The PDK used here is IHP SG13G2 with a modified .lib file: the timing, capacitance and power values were changed, while the .lef, .gds and wire RC files are unchanged. All results below are for the modified .lib, and differ from what the original PDK gives.

[src/rtl/mem_port_arbiter_if.sv]
// rtl/mem_port_arbiter_if.sv - execute/fetch requester, memory macro and power signals of the arbiter
interface mem_port_arbiter_if #(
  parameter int ADDR_W = 8,
  parameter int DATA_W = 16
);
  logic              ex_rd_req;
  logic              ex_wr_req;
  logic [ADDR_W-1:0] ex_addr;
  logic [DATA_W-1:0] ex_wdata;
  logic [DATA_W-1:0] ex_rdata;
  logic              ex_ack;

  logic              if_req;
  logic [ADDR_W-1:0] if_addr;
  logic [DATA_W-1:0] if_rdata;
  logic              if_ack;

  logic              mem_en;
  logic              mem_we;
  logic [ADDR_W-1:0] mem_addr;
  logic [DATA_W-1:0] mem_wdata;
  logic [DATA_W-1:0] mem_rdata;

  logic              powerdown;
  logic              asleep;

  // arbiter side
  modport slave (
    input  ex_rd_req, ex_wr_req, ex_addr, ex_wdata,
    output ex_rdata, ex_ack,
    input  if_req, if_addr,
    output if_rdata, if_ack,
    output mem_en, mem_we, mem_addr, mem_wdata,
    input  mem_rdata,
    input  powerdown,
    output asleep
  );

  // requesters, memory macro and power controller side
  modport master (
    output ex_rd_req, ex_wr_req, ex_addr, ex_wdata,
    input  ex_rdata, ex_ack,
    output if_req, if_addr,
    input  if_rdata, if_ack,
    input  mem_en, mem_we, mem_addr, mem_wdata,
    output mem_rdata,
    output powerdown,
    input  asleep
  );
endinterface

[src/rtl/mem_port_arbiter.sv]
// rtl/mem_port_arbiter.sv - two-requester arbiter for a single-ported data memory, fixed 4-cycle access
// Optional fetch starvation guard enabled by defining MEM_ARB_STARVE_GUARD_EN.
module mem_port_arbiter #(
  parameter int ADDR_W       = 8,
  parameter int DATA_W       = 16,
  parameter int STARVE_LIMIT = 4
) (
  input  logic               clk,
  input  logic               rst,
  mem_port_arbiter_if.slave  bus
);

  typedef enum logic [2:0] {
    ST_IDLE,
    ST_ACCESS,
    ST_WAIT,
    ST_DONE,
    ST_SLEEP
  } state_t;

  if (STARVE_LIMIT < 1 || STARVE_LIMIT > 15) begin : g_bad_limit
    $error("mem_port_arbiter: STARVE_LIMIT must be 1..15");
  end

  state_t            r_state;
  state_t            w_next_state;

  logic              r_win_if;
  logic              r_we;
  logic [DATA_W-1:0] r_ex_rdata;
  logic [DATA_W-1:0] r_if_rdata;
  logic              r_ex_ack;
  logic              r_if_ack;
  logic              r_mem_en;
  logic              r_mem_we;
  logic [ADDR_W-1:0] r_mem_addr;
  logic [DATA_W-1:0] r_mem_wdata;
  logic              r_asleep;

  logic              w_ex_pend;
  logic              w_fetch_first;
  logic              w_grant_ex;
  logic              w_grant_if;

  assign w_ex_pend = bus.ex_rd_req | bus.ex_wr_req;

`ifdef MEM_ARB_STARVE_GUARD_EN
  localparam logic [3:0] LP_LIMIT = 4'(STARVE_LIMIT);

  logic [3:0] r_starve_cnt;

  assign w_fetch_first = (r_starve_cnt == LP_LIMIT);

  // Counts execute wins only while fetch is actually waiting.
  always_ff @(posedge clk or negedge rst) begin
    if (!rst) begin
      r_starve_cnt <= 4'd0;
    end else if (w_grant_ex) begin
      r_starve_cnt <= bus.if_req ? (r_starve_cnt + 4'd1) : 4'd0;
    end else if (w_grant_if) begin
      r_starve_cnt <= 4'd0;
    end
  end
`else
  assign w_fetch_first = 1'b0;
`endif

  always_ff @(posedge clk or negedge rst) begin
    if (!rst) begin
      r_state <= ST_IDLE;
    end else begin
      r_state <= w_next_state;
    end
  end

  always_comb begin
    w_next_state = r_state;
    w_grant_ex   = 1'b0;
    w_grant_if   = 1'b0;
    case (r_state)
      ST_IDLE: begin
        if (bus.powerdown) begin
          w_next_state = ST_SLEEP;
        end else if (w_ex_pend && !(bus.if_req && w_fetch_first)) begin
          w_grant_ex   = 1'b1;
          w_next_state = ST_ACCESS;
        end else if (bus.if_req) begin
          w_grant_if   = 1'b1;
          w_next_state = ST_ACCESS;
        end
      end
      ST_ACCESS: w_next_state = ST_WAIT;
      ST_WAIT:   w_next_state = ST_DONE;
      ST_DONE:   w_next_state = ST_IDLE;
      ST_SLEEP: begin
        if (!bus.powerdown) begin
          w_next_state = ST_IDLE;
        end
      end
      default:   w_next_state = ST_IDLE;
    endcase
  end

  // Outputs are registered from the next state so they line up with the state they describe.
  always_ff @(posedge clk or negedge rst) begin
    if (!rst) begin
      r_win_if    <= 1'b0;
      r_we        <= 1'b0;
      r_ex_rdata  <= '0;
      r_if_rdata  <= '0;
      r_ex_ack    <= 1'b0;
      r_if_ack    <= 1'b0;
      r_mem_en    <= 1'b0;
      r_mem_we    <= 1'b0;
      r_mem_addr  <= '0;
      r_mem_wdata <= '0;
      r_asleep    <= 1'b0;
    end else begin
      r_mem_en <= w_grant_ex | w_grant_if;
      r_mem_we <= w_grant_ex & bus.ex_wr_req;
      r_asleep <= (w_next_state == ST_SLEEP);
      r_ex_ack <= (r_state == ST_WAIT) && !r_win_if;
      r_if_ack <= (r_state == ST_WAIT) && r_win_if;

      if (w_grant_ex) begin
        r_win_if    <= 1'b0;
        r_we        <= bus.ex_wr_req;
        r_mem_addr  <= bus.ex_addr;
        r_mem_wdata <= bus.ex_wdata;
      end else if (w_grant_if) begin
        r_win_if   <= 1'b1;
        r_we       <= 1'b0;
        r_mem_addr <= bus.if_addr;
      end

      if ((r_state == ST_WAIT) && !r_we) begin
        if (r_win_if) begin
          r_if_rdata <= bus.mem_rdata;
        end else begin
          r_ex_rdata <= bus.mem_rdata;
        end
      end
    end
  end

  assign bus.ex_rdata  = r_ex_rdata;
  assign bus.if_rdata  = r_if_rdata;
  assign bus.ex_ack    = r_ex_ack;
  assign bus.if_ack    = r_if_ack;
  assign bus.mem_en    = r_mem_en;
  assign bus.mem_we    = r_mem_we;
  assign bus.mem_addr  = r_mem_addr;
  assign bus.mem_wdata = r_mem_wdata;
  assign bus.asleep    = r_asleep;

endmodule

[src/flat_wrapper.sv]
// flat-port wrapper written by rule: the top's interface ports become plain ports
module mem_port_arbiter_flat 
#(
  parameter int ADDR_W       = 8,
  parameter int DATA_W       = 16,
  parameter int STARVE_LIMIT = 4
)
  (clk, rst, bus_ex_rd_req, bus_ex_wr_req, bus_ex_addr, bus_ex_wdata, bus_ex_rdata, bus_ex_ack, bus_if_req, bus_if_addr, bus_if_rdata, bus_if_ack, bus_mem_en, bus_mem_we, bus_mem_addr, bus_mem_wdata, bus_mem_rdata, bus_powerdown, bus_asleep);
  mem_port_arbiter_if #(.ADDR_W(ADDR_W), .DATA_W(DATA_W)) bus_i ();
  input  logic clk;
  input  logic rst;
  input wire logic [$bits(bus_i.ex_rd_req)-1:0] bus_ex_rd_req;
  input wire logic [$bits(bus_i.ex_wr_req)-1:0] bus_ex_wr_req;
  input wire logic [$bits(bus_i.ex_addr)-1:0] bus_ex_addr;
  input wire logic [$bits(bus_i.ex_wdata)-1:0] bus_ex_wdata;
  output wire logic [$bits(bus_i.ex_rdata)-1:0] bus_ex_rdata;
  output wire logic [$bits(bus_i.ex_ack)-1:0] bus_ex_ack;
  input wire logic [$bits(bus_i.if_req)-1:0] bus_if_req;
  input wire logic [$bits(bus_i.if_addr)-1:0] bus_if_addr;
  output wire logic [$bits(bus_i.if_rdata)-1:0] bus_if_rdata;
  output wire logic [$bits(bus_i.if_ack)-1:0] bus_if_ack;
  output wire logic [$bits(bus_i.mem_en)-1:0] bus_mem_en;
  output wire logic [$bits(bus_i.mem_we)-1:0] bus_mem_we;
  output wire logic [$bits(bus_i.mem_addr)-1:0] bus_mem_addr;
  output wire logic [$bits(bus_i.mem_wdata)-1:0] bus_mem_wdata;
  input wire logic [$bits(bus_i.mem_rdata)-1:0] bus_mem_rdata;
  input wire logic [$bits(bus_i.powerdown)-1:0] bus_powerdown;
  output wire logic [$bits(bus_i.asleep)-1:0] bus_asleep;
  assign bus_i.ex_rd_req = bus_ex_rd_req;
  assign bus_i.ex_wr_req = bus_ex_wr_req;
  assign bus_i.ex_addr = bus_ex_addr;
  assign bus_i.ex_wdata = bus_ex_wdata;
  assign bus_ex_rdata = bus_i.ex_rdata;
  assign bus_ex_ack = bus_i.ex_ack;
  assign bus_i.if_req = bus_if_req;
  assign bus_i.if_addr = bus_if_addr;
  assign bus_if_rdata = bus_i.if_rdata;
  assign bus_if_ack = bus_i.if_ack;
  assign bus_mem_en = bus_i.mem_en;
  assign bus_mem_we = bus_i.mem_we;
  assign bus_mem_addr = bus_i.mem_addr;
  assign bus_mem_wdata = bus_i.mem_wdata;
  assign bus_i.mem_rdata = bus_mem_rdata;
  assign bus_i.powerdown = bus_powerdown;
  assign bus_asleep = bus_i.asleep;
  mem_port_arbiter #(.ADDR_W(ADDR_W), .DATA_W(DATA_W), .STARVE_LIMIT(STARVE_LIMIT)) u_core (.clk(clk), .rst(rst), .bus(bus_i));
endmodule
[config.mk]
export PLATFORM = ihp-sg13g2
export DESIGN_NAME = mem_port_arbiter_flat
export DESIGN_NICKNAME = d
export VERILOG_FILES = /design/src/rtl/mem_port_arbiter_if.sv /design/src/rtl/mem_port_arbiter.sv /design/src/flat_wrapper.sv
export SDC_FILE = /design/constraint.sdc
export NUM_CORES = 1
export LEC_CHECK = 0
export BUFFER_PORTS_ARGS = -buffer_cell sg13g2_buf_2
export CAP_MARGIN = 10
export CORE_MARGIN = 20
export CORE_UTILIZATION = 53
export CTS_CLUSTER_DIAMETER = 40
export DETAILED_ROUTE_END_ITERATION = 16
export LIB_FILES = /design/modified/sg13g2_stdcell_typ_1p20V_25C.lib
export MAX_ROUTING_LAYER = Metal4
export PLACE_DENSITY = 0.87
export SLEW_MARGIN = 20
export SYNTH_ARGS = -nofsm -noshare
export SYNTH_HDL_FRONTEND = slang
export SYNTH_SLANG_ARGS = --single-unit
[constraint.sdc]
create_clock -name clk -period 1.25 [get_ports clk]
set_input_delay 0.25 -clock clk [delete_from_list [all_inputs] [get_ports clk]]
set_output_delay 0.25 -clock clk [all_outputs]
set_load 0.02 [all_outputs]
[ihp-sg13g2_excerpts/config.mk]
# Excerpt of ihp-sg13g2/config.mk
# The design's config.mk overrides what is set with ?=.
export DONT_USE_CELLS += \
sg13g2_lgcp_1 \
sg13g2_sighold \
sg13g2_slgcp_1 \
sg13g2_dfrbp_2
export CORE_MARGIN ?= 17.5
export PLACE_DENSITY ?= 0.65
export MIN_ROUTING_LAYER    ?= Metal2
export MAX_ROUTING_LAYER    ?= Metal5
[ihp-sg13g2_excerpts/tech.lef]
# Excerpt of ihp-sg13g2/lef/sg13g2_tech.lef
LAYER Metal1
  TYPE ROUTING ;
  DIRECTION HORIZONTAL ;
  PITCH 0.42 ;
  WIDTH 0.16 ;
END Metal1
LAYER Metal2
  TYPE ROUTING ;
  DIRECTION VERTICAL ;
  PITCH 0.48 ;
  WIDTH 0.20 ;
END Metal2
LAYER Metal3
  TYPE ROUTING ;
  DIRECTION HORIZONTAL ;
  PITCH 0.42 ;
  WIDTH 0.20 ;
END Metal3
LAYER Metal4
  TYPE ROUTING ;
  DIRECTION VERTICAL ;
  PITCH 0.48 ;
  WIDTH 0.20 ;
END Metal4
LAYER Metal5
  TYPE ROUTING ;
  DIRECTION HORIZONTAL ;
  PITCH 0.42 ;
  WIDTH 0.20 ;
END Metal5
# Excerpt of ihp-sg13g2/lef/sg13g2_stdcell.lef
SITE CoreSite
  CLASS CORE ;
  SIZE 0.48 BY 3.78 ;
END CoreSite
[ihp-sg13g2_excerpts/setRC.tcl]
# Excerpt of ihp-sg13g2/setRC.tcl
# Resistance in kohm and capacitance in pF, per um of wire. Final timing uses extracted values instead.
set_layer_rc -layer Metal2 -resistance 2.53519E-03 -capacitance 1.69121E-04
set_layer_rc -layer Metal3 -resistance 1.54329E-03 -capacitance 1.82832E-04
set_layer_rc -layer Metal4 -resistance 6.31424E-04 -capacitance 1.66454E-04
set_layer_rc -layer Metal5 -resistance 6.84051E-04 -capacitance 8.57431E-05
set_wire_rc -signal -resistance 2.07259E-03 -capacitance 1.73072E-04
set_wire_rc -clock -resistance 2.48603E-03 -capacitance 1.44812E-04
[ihp-sg13g2_excerpts/modified/cells.lib]
/* modified .lib (not the original values) */
/* Excerpt of the modified library that the flow read. It holds, for a selection of cell families,
   the type with the most total area after synthesis. It also covers part of the worst setup path
   after layout. Some of that path's arcs have their delay table, with only the index points near
   the path's slews and loads. Of an arc's conditions, only those that set its delay on the path are
   kept. Further tables are examples, with their first few index points only. Everything else is
   left out. */
/* /design/modified/sg13g2_stdcell_typ_1p20V_25C.lib (modified) */
library (sg13g2_stdcell_typ_1p20V_25C) {
  delay_model : table_lookup;
  capacitive_load_unit (1,pf);
  leakage_power_unit : "1pW";
  time_unit : "1ns";
  voltage_unit : "1V";
  nom_voltage : 1.2;
  power_lut_template (POWER_7x7ds1) {
    variable_1 : input_transition_time;
    variable_2 : total_output_net_capacitance;
  }
  lu_table_template (TIMING_DELAY_7x7ds1) {
    variable_1 : input_net_transition;
    variable_2 : total_output_net_capacitance;
  }
  power_lut_template (passive_POWER_7x1ds1) {
    variable_1 : input_transition_time;
  }
  cell (sg13g2_a22oi_1) {
    area : 10.8486;
    cell_leakage_power : 327.721;
    pin (Y) {
      direction : "output";
      function : "!((A1*A2)+(B1*B2))";
      timing () {
        related_pin : "A1";
        timing_sense : negative_unate;
        timing_type : combinational;
        cell_rise (TIMING_DELAY_7x7ds1) {
          index_1 ("0.0186, 0.0966");
          index_2 ("0.001, 0.0234");
          values ( \
            "0.0356897, 0.122463", \
            "0.0541385, 0.144445" \
          );
        }
      }
    }
    pin (A1) {
      direction : "input";
      capacitance : 0.00350708;
    }
    pin (A2) {
      direction : "input";
      capacitance : 0.00349813;
    }
    pin (B1) {
      direction : "input";
      capacitance : 0.00343279;
    }
    pin (B2) {
      direction : "input";
      capacitance : 0.00340739;
    }
  }
  cell (sg13g2_and2_1) {
    area : 9.072;
    cell_leakage_power : 276.596;
    pin (X) {
      direction : "output";
      function : "(A*B)";
      timing () {
        related_pin : "A";
        timing_sense : positive_unate;
        timing_type : combinational;
        cell_rise (TIMING_DELAY_7x7ds1) {
          index_1 ("0.0186, 0.0966, 0.174");
          index_2 ("0.001, 0.0234, 0.039");
          values ( \
            "0.053701, 0.109416, 0.144816", \
            "0.0797746, 0.136278, 0.171616", \
            "0.0968849, 0.154058, 0.189579" \
          );
        }
      }
    }
    pin (A) {
      direction : "input";
      capacitance : 0.00284767;
    }
    pin (B) {
      direction : "input";
      capacitance : 0.00284045;
    }
  }
  cell (sg13g2_buf_1) {
    area : 7.2576;
    pin (X) {
      direction : "output";
      function : "A";
      timing () {
        related_pin : "A";
        timing_sense : positive_unate;
        timing_type : combinational;
        cell_rise (TIMING_DELAY_7x7ds1) {
          index_1 ("0.174, 0.3294");
          index_2 ("0.0234, 0.039, 0.0648");
          values ( \
            "0.151993, 0.190765, 0.254788", \
            "0.180407, 0.219106, 0.282839" \
          );
        }
      }
    }
    pin (A) {
      direction : "input";
      capacitance : 0.00176544;
    }
  }
  cell (sg13g2_buf_16) {
    area : 45.36;
    cell_leakage_power : 1856.42;
    pin (X) {
      direction : "output";
      function : "A";
    }
    pin (A) {
      direction : "input";
      capacitance : 0.0132989;
    }
  }
  cell (sg13g2_dfrbpq_1) {
    area : 48.9888;
    cell_leakage_power : 842.351;
    pin (Q) {
      direction : "output";
      function : "IQ";
      timing () {
        related_pin : "CLK";
        timing_sense : non_unate;
        timing_type : rising_edge;
        cell_fall (TIMING_DELAY_7x7ds1) {
          index_1 ("0.0186, 0.0966");
          index_2 ("0.001, 0.0234, 0.039");
          values ( \
            "0.0956567, 0.129653, 0.151113", \
            "0.118974, 0.153049, 0.174594" \
          );
        }
      }
    }
    pin (CLK) {
      direction : "input";
      capacitance : 0.0026035;
      internal_power () {
        rise_power (passive_POWER_7x1ds1) {
          index_1 ("0.0186, 0.0966");
          values ( \
            "0.0148027, 0.0142851" \
          );
        }
      }
    }
    pin (D) {
      direction : "input";
      capacitance : 0.00133444;
    }
    pin (RESET_B) {
      direction : "input";
      capacitance : 0.00478146;
    }
    ff (IQ,IQN) {
      clear : "RESET_B'";
      clocked_on : "CLK";
      next_state : "D";
    }
  }
  cell (sg13g2_inv_1) {
    area : 5.4432;
    cell_leakage_power : 165.068;
    pin (Y) {
      direction : "output";
      function : "!(A)";
      timing () {
        related_pin : "A";
        timing_sense : negative_unate;
        timing_type : combinational;
        cell_rise (TIMING_DELAY_7x7ds1) {
          index_1 ("0.0186, 0.0966");
          index_2 ("0.001, 0.0234");
          values ( \
            "0.0111049, 0.0458443", \
            "0.02151, 0.0687847" \
          );
        }
      }
      internal_power () {
        related_pin : "A";
        rise_power (POWER_7x7ds1) {
          index_1 ("0.0186, 0.0966");
          index_2 ("0.001, 0.0234");
          values ( \
            "0.00177649, 0.00228446", \
            "0.00177597, 0.00200169" \
          );
        }
      }
    }
    pin (A) {
      direction : "input";
      capacitance : 0.00329757;
    }
  }
  cell (sg13g2_mux2_1) {
    area : 18.144;
    cell_leakage_power : 317.777;
    pin (X) {
      direction : "output";
      function : "(!S*A0)+(S*A1)";
      timing () {
        related_pin : "S";
        timing_sense : negative_unate;
        timing_type : combinational;
        when : "(A0 * !A1)";
        cell_fall (TIMING_DELAY_7x7ds1) {
          index_1 ("0.0966, 0.174");
          index_2 ("0.001, 0.0234");
          values ( \
            "0.118674, 0.164218", \
            "0.133354, 0.178816" \
          );
        }
      }
      internal_power () {
        related_pin : "S";
        rise_power (POWER_7x7ds1) {
          index_1 ("0.0186, 0.0966, 0.174");
          index_2 ("0.001, 0.0234");
          values ( \
            "0.008986, 0.0093628", \
            "0.00889558, 0.00925326", \
            "0.00886469, 0.00915228" \
          );
        }
      }
    }
    pin (A0) {
      direction : "input";
      capacitance : 0.00325324;
    }
    pin (A1) {
      direction : "input";
      capacitance : 0.00337499;
    }
    pin (S) {
      direction : "input";
      capacitance : 0.00590886;
    }
  }
  cell (sg13g2_nand2b_1) {
    area : 9.072;
    cell_leakage_power : 205.789;
    pin (Y) {
      direction : "output";
      function : "!(!A_N*B)";
      timing () {
        related_pin : "A_N";
        timing_sense : positive_unate;
        timing_type : combinational;
        cell_fall (TIMING_DELAY_7x7ds1) {
          index_1 ("0.0186, 0.0966");
          index_2 ("0.001, 0.0234");
          values ( \
            "0.0350842, 0.0888642", \
            "0.0531205, 0.107233" \
          );
        }
      }
    }
    pin (A_N) {
      direction : "input";
      capacitance : 0.0024664;
    }
    pin (B) {
      direction : "input";
      capacitance : 0.00332791;
    }
  }
  cell (sg13g2_nor2b_1) {
    area : 9.072;
    cell_leakage_power : 214.926;
    pin (Y) {
      direction : "output";
      function : "!(A+!B_N)";
    }
    pin (A) {
      direction : "input";
      capacitance : 0.00242649;
    }
    pin (B_N) {
      direction : "input";
      capacitance : 0.00188072;
    }
  }
  cell (sg13g2_nor4_1) {
    area : 10.8864;
    pin (Y) {
      direction : "output";
      function : "!(A+B+C+D)";
      timing () {
        related_pin : "D";
        timing_sense : negative_unate;
        timing_type : combinational;
        cell_rise (TIMING_DELAY_7x7ds1) {
          index_1 ("0.0186, 0.0966");
          index_2 ("0.001, 0.0234, 0.039");
          values ( \
            "0.0506105, 0.241886, 0.372105", \
            "0.0679757, 0.259974, 0.390802" \
          );
        }
      }
    }
    pin (A) {
      direction : "input";
      capacitance : 0.002479;
    }
    pin (B) {
      direction : "input";
      capacitance : 0.00249249;
    }
    pin (C) {
      direction : "input";
      capacitance : 0.00246703;
    }
    pin (D) {
      direction : "input";
      capacitance : 0.00235105;
    }
  }
  cell (sg13g2_o21ai_1) {
    area : 9.072;
    cell_leakage_power : 226.686;
    pin (Y) {
      direction : "output";
      function : "!((A1+A2)*B1)";
      timing () {
        related_pin : "A1";
        timing_sense : negative_unate;
        timing_type : combinational;
        cell_rise (TIMING_DELAY_7x7ds1) {
          index_1 ("0.0186, 0.0966, 0.174");
          index_2 ("0.001, 0.0234, 0.039");
          values ( \
            "0.051468, 0.172193, 0.254858", \
            "0.0734182, 0.197145, 0.280027", \
            "0.0876907, 0.218499, 0.301685" \
          );
        }
      }
    }
    pin (A1) {
      direction : "input";
      capacitance : 0.00337155;
    }
    pin (A2) {
      direction : "input";
      capacitance : 0.0033406;
    }
    pin (B1) {
      direction : "input";
      capacitance : 0.00320963;
    }
  }
  cell (sg13g2_or3_1) {
    area : 12.7008;
    cell_leakage_power : 320.657;
    pin (X) {
      direction : "output";
      function : "(A+B+C)";
      timing () {
        related_pin : "A";
        timing_sense : positive_unate;
        timing_type : combinational;
        cell_rise (TIMING_DELAY_7x7ds1) {
          index_1 ("0.0186, 0.0966");
          index_2 ("0.001, 0.0234, 0.039");
          values ( \
            "0.0342149, 0.0700644, 0.0932307", \
            "0.0558843, 0.0919428, 0.115088" \
          );
        }
      }
    }
    pin (A) {
      direction : "input";
      capacitance : 0.00262017;
    }
    pin (B) {
      direction : "input";
      capacitance : 0.00255291;
    }
    pin (C) {
      direction : "input";
      capacitance : 0.00242711;
    }
  }
}
# results with the modified .lib
Word level (Yosys, flattened, before mapping):

Cells that the tools add are included.

* bits in registers: 66
* input bits: 54
* output and inout port bits: 61
* logic and storage cells: 47

* equality and inequality tests: 4
* muxes and demuxes: 18
* bitwise gates (word level): 4
* reduce and logical (&&, ||, !) cells: 9

Operators by type and width (count)
* $mux 8: 2
* $mux 3: 4
* $pmux 3 s4: 1
* $mux 1: 11
* $eq 3x3->1 const B: 2
* $reduce_and 2->1: 2
* $eq 3x1->1 const B: 1
* $eq 3x2->1 const B: 1
* $logic_and 1x1->1: 3
* $logic_not 3->1: 1
* $logic_not 1->1: 2
* $or 1x1->1: 2
* $reduce_bool 2->1: 1
* $and 1x1->1: 1
* $not 1->1: 1

Depth between registers and ports, before layout:

* depth in word-level cells: 6
* mapped depth: 6
* gate-level depth less buffers: 3

Worst setup path after synthesis:

OpenSTA, ideal clock, no wires.

* path kind: input to register
* start point: input port bus_ex_wr_req
* end point: register u_core.r_mem_wdata[10], in the netlist u_core.bus.mem_wdata[10]
* library setup time: 0.073 ns
* data arrival time: 0.683 ns
* slack: 0.494 ns
* stages: 6
* path buffers: 3
* cell sequence: nor2_1 buf_4 nand2b_1 buf_8 buf_8 mux2_1

* cells in the longest elaborated chain, start to end: 4

RTL lines
* start, declared: line flat_wrapper.sv:13 `input wire logic [$bits(bus_i.ex_wr_req)-1:0] bus_ex_wr_req;`
* $or 1x1->1: line mem_port_arbiter.sv:45 `assign w_ex_pend = bus.ex_rd_req | bus.ex_wr_req;`
* $mux 1: line mem_port_arbiter.sv:84 `end else if (w_ex_pend && !(bus.if_req && w_fetch_first)) begin`
* $mux 1: line mem_port_arbiter.sv:82 `if (bus.powerdown) begin`
* $mux 1: line mem_port_arbiter.sv:80 `case (r_state)`
* end signal, assigned: line mem_port_arbiter.sv:129 `r_mem_wdata <= bus.ex_wdata;`
* end, declared: line mem_port_arbiter.sv:37 `logic [DATA_W-1:0] r_mem_wdata;`

No other way between the ends.
A chain may end at the register's enable or synchronous reset.

Worst setup path in the final report:

* start point: register u_core.r_state[0]
* end point: register u_core.r_if_rdata[10], in the netlist u_core.bus.if_rdata[10]

* cells in the longest elaborated chain, start to end: 3

RTL lines
* start, declared: line mem_port_arbiter.sv:25 `state_t r_state;`
* start signal, assigned: line mem_port_arbiter.sv:72 `r_state <= w_next_state;`
* $eq 3x2->1: line mem_port_arbiter.sv:136 `if ((r_state == ST_WAIT) && !r_we) begin`
* $logic_and 1x1->1: line mem_port_arbiter.sv:136
* $reduce_and 2->1 (no source line)
* end signal, assigned: line mem_port_arbiter.sv:138 `r_if_rdata <= bus.mem_rdata;`
* end, declared: line mem_port_arbiter.sv:31 `logic [DATA_W-1:0] r_if_rdata;`

No other way between the ends.

The excerpt's cells in the synthesized netlist:

Cells by type
* dfrbpq_1: count 65, area 3184.3 um2
* mux2_1: count 56, area 1016.1 um2
* inv_1: count 19, area 103.4 um2
* buf_16: count 2, area 90.7 um2
* a22oi_1: count 8, area 86.8 um2
* nor2b_1: count 8, area 72.6 um2
* nand2b_1: count 3, area 27.2 um2
* nor4_1: count 2, area 21.8 um2
* and2_1: count 2, area 18.1 um2
* or3_1: count 1, area 12.7 um2
* o21ai_1: count 1, area 9.1 um2
* buf_1: count 1, area 7.3 um2
* types not in the excerpt (9): count 17, area 219.5 um2
* all cells: count 185, area 4869.5 um2

Cell delays on the worst setup path of the routed design:

Extracted parasitics: loads include the wires, and delays are computed at the effective capacitance, not at the whole load.

* path kind: register to register
* launch clock arrival: 0.2616 ns

Arcs
* dfrbpq_1: pins CLK->Q, edges rise->fall, input wire delay 0.0000 ns, input transition 0.0270 ns, load 0.0205 pF, cell delay 0.1276 ns
* nand2b_1: pins A_N->Y, edges fall->fall, input wire delay 0.0002 ns, input transition 0.0437 ns, load 0.0187 pF, cell delay 0.0834 ns
* nor4_1: pins D->Y, edges fall->rise, input wire delay 0.0002 ns, input transition 0.0674 ns, load 0.0211 pF, cell delay 0.2332 ns
* buf_1: pins A->X, edges rise->rise, input wire delay 0.0001 ns, input transition 0.2812 ns, load 0.0427 pF, cell delay 0.2192 ns
* mux2_1: pins S->X, edges rise->fall, input wire delay 0.0001 ns, input transition 0.1599 ns, load 0.0023 pF, cell delay 0.1333 ns

* data arrival time: 1.0589 ns
* data required time: 1.4407 ns
* slack: 0.3818 ns

# results with the modified .lib
==> reports/results.ini <==
[pwr]
finalPower_mw=10.31
irDropWorstVdd_v=0.009845
power_density_mw_per_mm2=1585
p_leak_nw=320.5

[clocking]
clock_latency_ps=260
cts_tree=built
cts_htree_levels=4
post_cts_resize_count=0
postCtsSetupBuffers=0
clockRootBuffer=buf_4
clock_path_buffers=2
clkTransAtPathRegs_ps=30
hold_buffers=0
numClockSinks=65
cts_made_buffers=17

[placement]
place.gp.congestion=0.6223
dp_cells=315
hpwl_mm=8.146
io_buffers=114
pre_cts_ws_ps=313.4
placed_cell_area_sq_mm=0.005891

[synth]
syn_inst=185
ys_seq_area_share_pct=65.39
synth_compound_area_share_pct=2.863
synthSimpleGateAreaFrac_pct=4.695
syn_avg_cell_area_sq_um=26.32
ys_seq_elements=65
netlist-cell-type-count=21
synth-xor-area-share_pct=0
yosys_warnings=1
synth_comb_area_leader=multiplexers
syn_nets=239
synth.area.mux_share_pct=20.87
syn_area_sq_mm=0.004870

[timing]
timing.slew.headroom_pct=88.49
setup_slack_ps=381.9
timing.final.crit_share_pct=69.45
worst_slew_pin_slew_ps=288.6
max_freq_ghz=1.152
finalSetupViolCount=0
clock_skew_ps=2.601
drv_fanout=1
final_max_slew_viol_count=0
holdWs_ps=117.8
finalSetupTns_ps=0
hold_viol=0
final.min_clock_period_ps=868.2
rsz0062_at_grt=false

[critical_path]
worstPathArrival_ps=1060
cp-end-kind=flop
startpoint_type=flop
crit_required_ps=1440
critical_path_peak_fanout=6
critPathKind=flop to flop

[grt]
grt_usage_pct=10.61
grt_pass1_wl_mm=14.47
grt_max_degree=17
grt_pass1_vias=2000
antenna_found_initial=0
grt_overflow_total=0

[cells_and_area]
drive_above_1_share_pct=43.23
nets=388
layoutNonFillerInstCount=347
mostFrequentLayoutCells=116 x buf_2, 65 x dfrbpq_1, 56 x mux2_1
area_growth_pct=33.49
diodes=0
finalInstanceArea_sq_mm=0.006501
final_common_cell=buf_2
finish.utilization_pct=75.02

[floorplanning]
dieArea_sq_mm=0.01846
tap_cells=0
die_w_um=135.9
die_h_um=135.9
core_sq_mm=0.008666
rows=24
io_pins=115
initial_core_util_pct=56.20

[min_path]
hold_class=primary input to flop

[flow_run]
max-cap-violations=0

[drt]
post_drt_wl_per_cell_um=28.55
wl_metal2_mm=5.883
drt-vias-per-instance=5.288
routed-wl-metal3_mm=3.931
num_vias=1835
drt-initial-drc-count=68
routed_wl_mm=9.906
ant_nets=0
drtPass1Iterations=4
drc=0
dr_wl_metal4_um=91

[status]
violations=max-fanout violations
status=finished, violations left

## critical path: stages, from the launching register on
cell and delay (ps):
dfrbpq_1 130, nand2b_1 80, nor4_1 230, buf_1 220, mux2_1 130
## kinds of logic (layout without fill, tap and decap cells)
| kind of cell | count (synthesis) | in the layout |
|---|---|---|
| and+or+nand+nor | 23 | 23 |
| buffers and inverters | 28 | 190 |
| AOI/OAI and AO/OA | 13 | 13 |
| DFF | 65 | 65 |
| muxes | 56 | 56 |
## layer usage
metal,vias to the layer above,part of all wire [%],GRT usage [%]
Metal1,1003,-,-
Metal5,-,0,-
Metal3,19,40,11.00
Metal2,813,59,20.71
Metal4,0,0.92,0
## synthesized netlist by cell type, drive strengths merged
cell | count | area (sq um)
a21o | 2 | 25.40
a21oi | 2 | 18.14
a22oi | 8 | 86.79
and2 | 2 | 18.14
buf | 9 | 197.8
dfrbpq | 65 | 3184
inv | 19 | 103.4
mux2 | 56 | 1016
nand2 | 1 | 10.89
nand2b | 3 | 27.22
nor2 | 1 | 7.258
nor2b | 8 | 72.58
nor3 | 4 | 36.29
nor4 | 3 | 43.55
o21ai | 1 | 9.072
or3 | 1 | 12.70
## layout make-up
| cell class | count | area [sq um] |
|---|---|---|
| inverters | 19 | 103.4 |
| clock buffers | 32 | 609.6 |
| fillers | 356 | 2165 |
| flip-flops and latches | 65 | 3184 |
| repair buffers | 139 | 1219 |
| multi-input cells | 92 | 1384 |
## power breakdown
part           switching [mW]  total (mW)  internal [mW]
Combinational            1.16        2.35           1.19
Sequential              0.337        5.91           5.58
Clock                   0.536        2.05           1.51
## final timing paths
| path | end | slack (ps) | cells after the start | startpoint |
|---|---|---|---|---|
| max in group asynchronous | u_core.bus.if_rdata[0]$_DFFE_PN0P_ | 710 | 3 | rst |
| worst max register to register | u_core.bus.if_rdata[10]$_DFFE_PN0P_ | 380 | 4 | u_core.r_state[0]$_DFF_PN0_ |
| worst max-delay path | u_core.bus.if_rdata[10]$_DFFE_PN0P_ | 380 | 4 | u_core.r_state[0]$_DFF_PN0_ |
| min in group asynchronous | u_core.r_we$_DFFE_PN0P_ | 160 | 1 | rst |
| worst min register to register | u_core.bus.mem_addr[4]$_DFFE_PN0P_ | 180 | 2 | u_core.bus.mem_addr[4]$_DFFE_PN0P_ |
| worst min-delay path | u_core.bus.asleep$_DFF_PN0_ | 120 | 3 | bus_powerdown |
## registers in the layout, summed over array words and instances (netlist names)
name / cells
u_core.bus.ex_rdata: 16
u_core.bus.mem_wdata: 16
u_core.bus.mem_en: 1
u_core.bus.mem_addr: 8
u_core.bus.asleep: 1
u_core.r_win_if: 1
u_core.bus.if_rdata: 16
u_core.r_state: 2
u_core.bus.mem_we: 1
u_core.bus.if_ack: 1
u_core.r_we: 1
u_core.bus.ex_ack: 1
No activity file was read; power rests on OpenSTA's default activity.
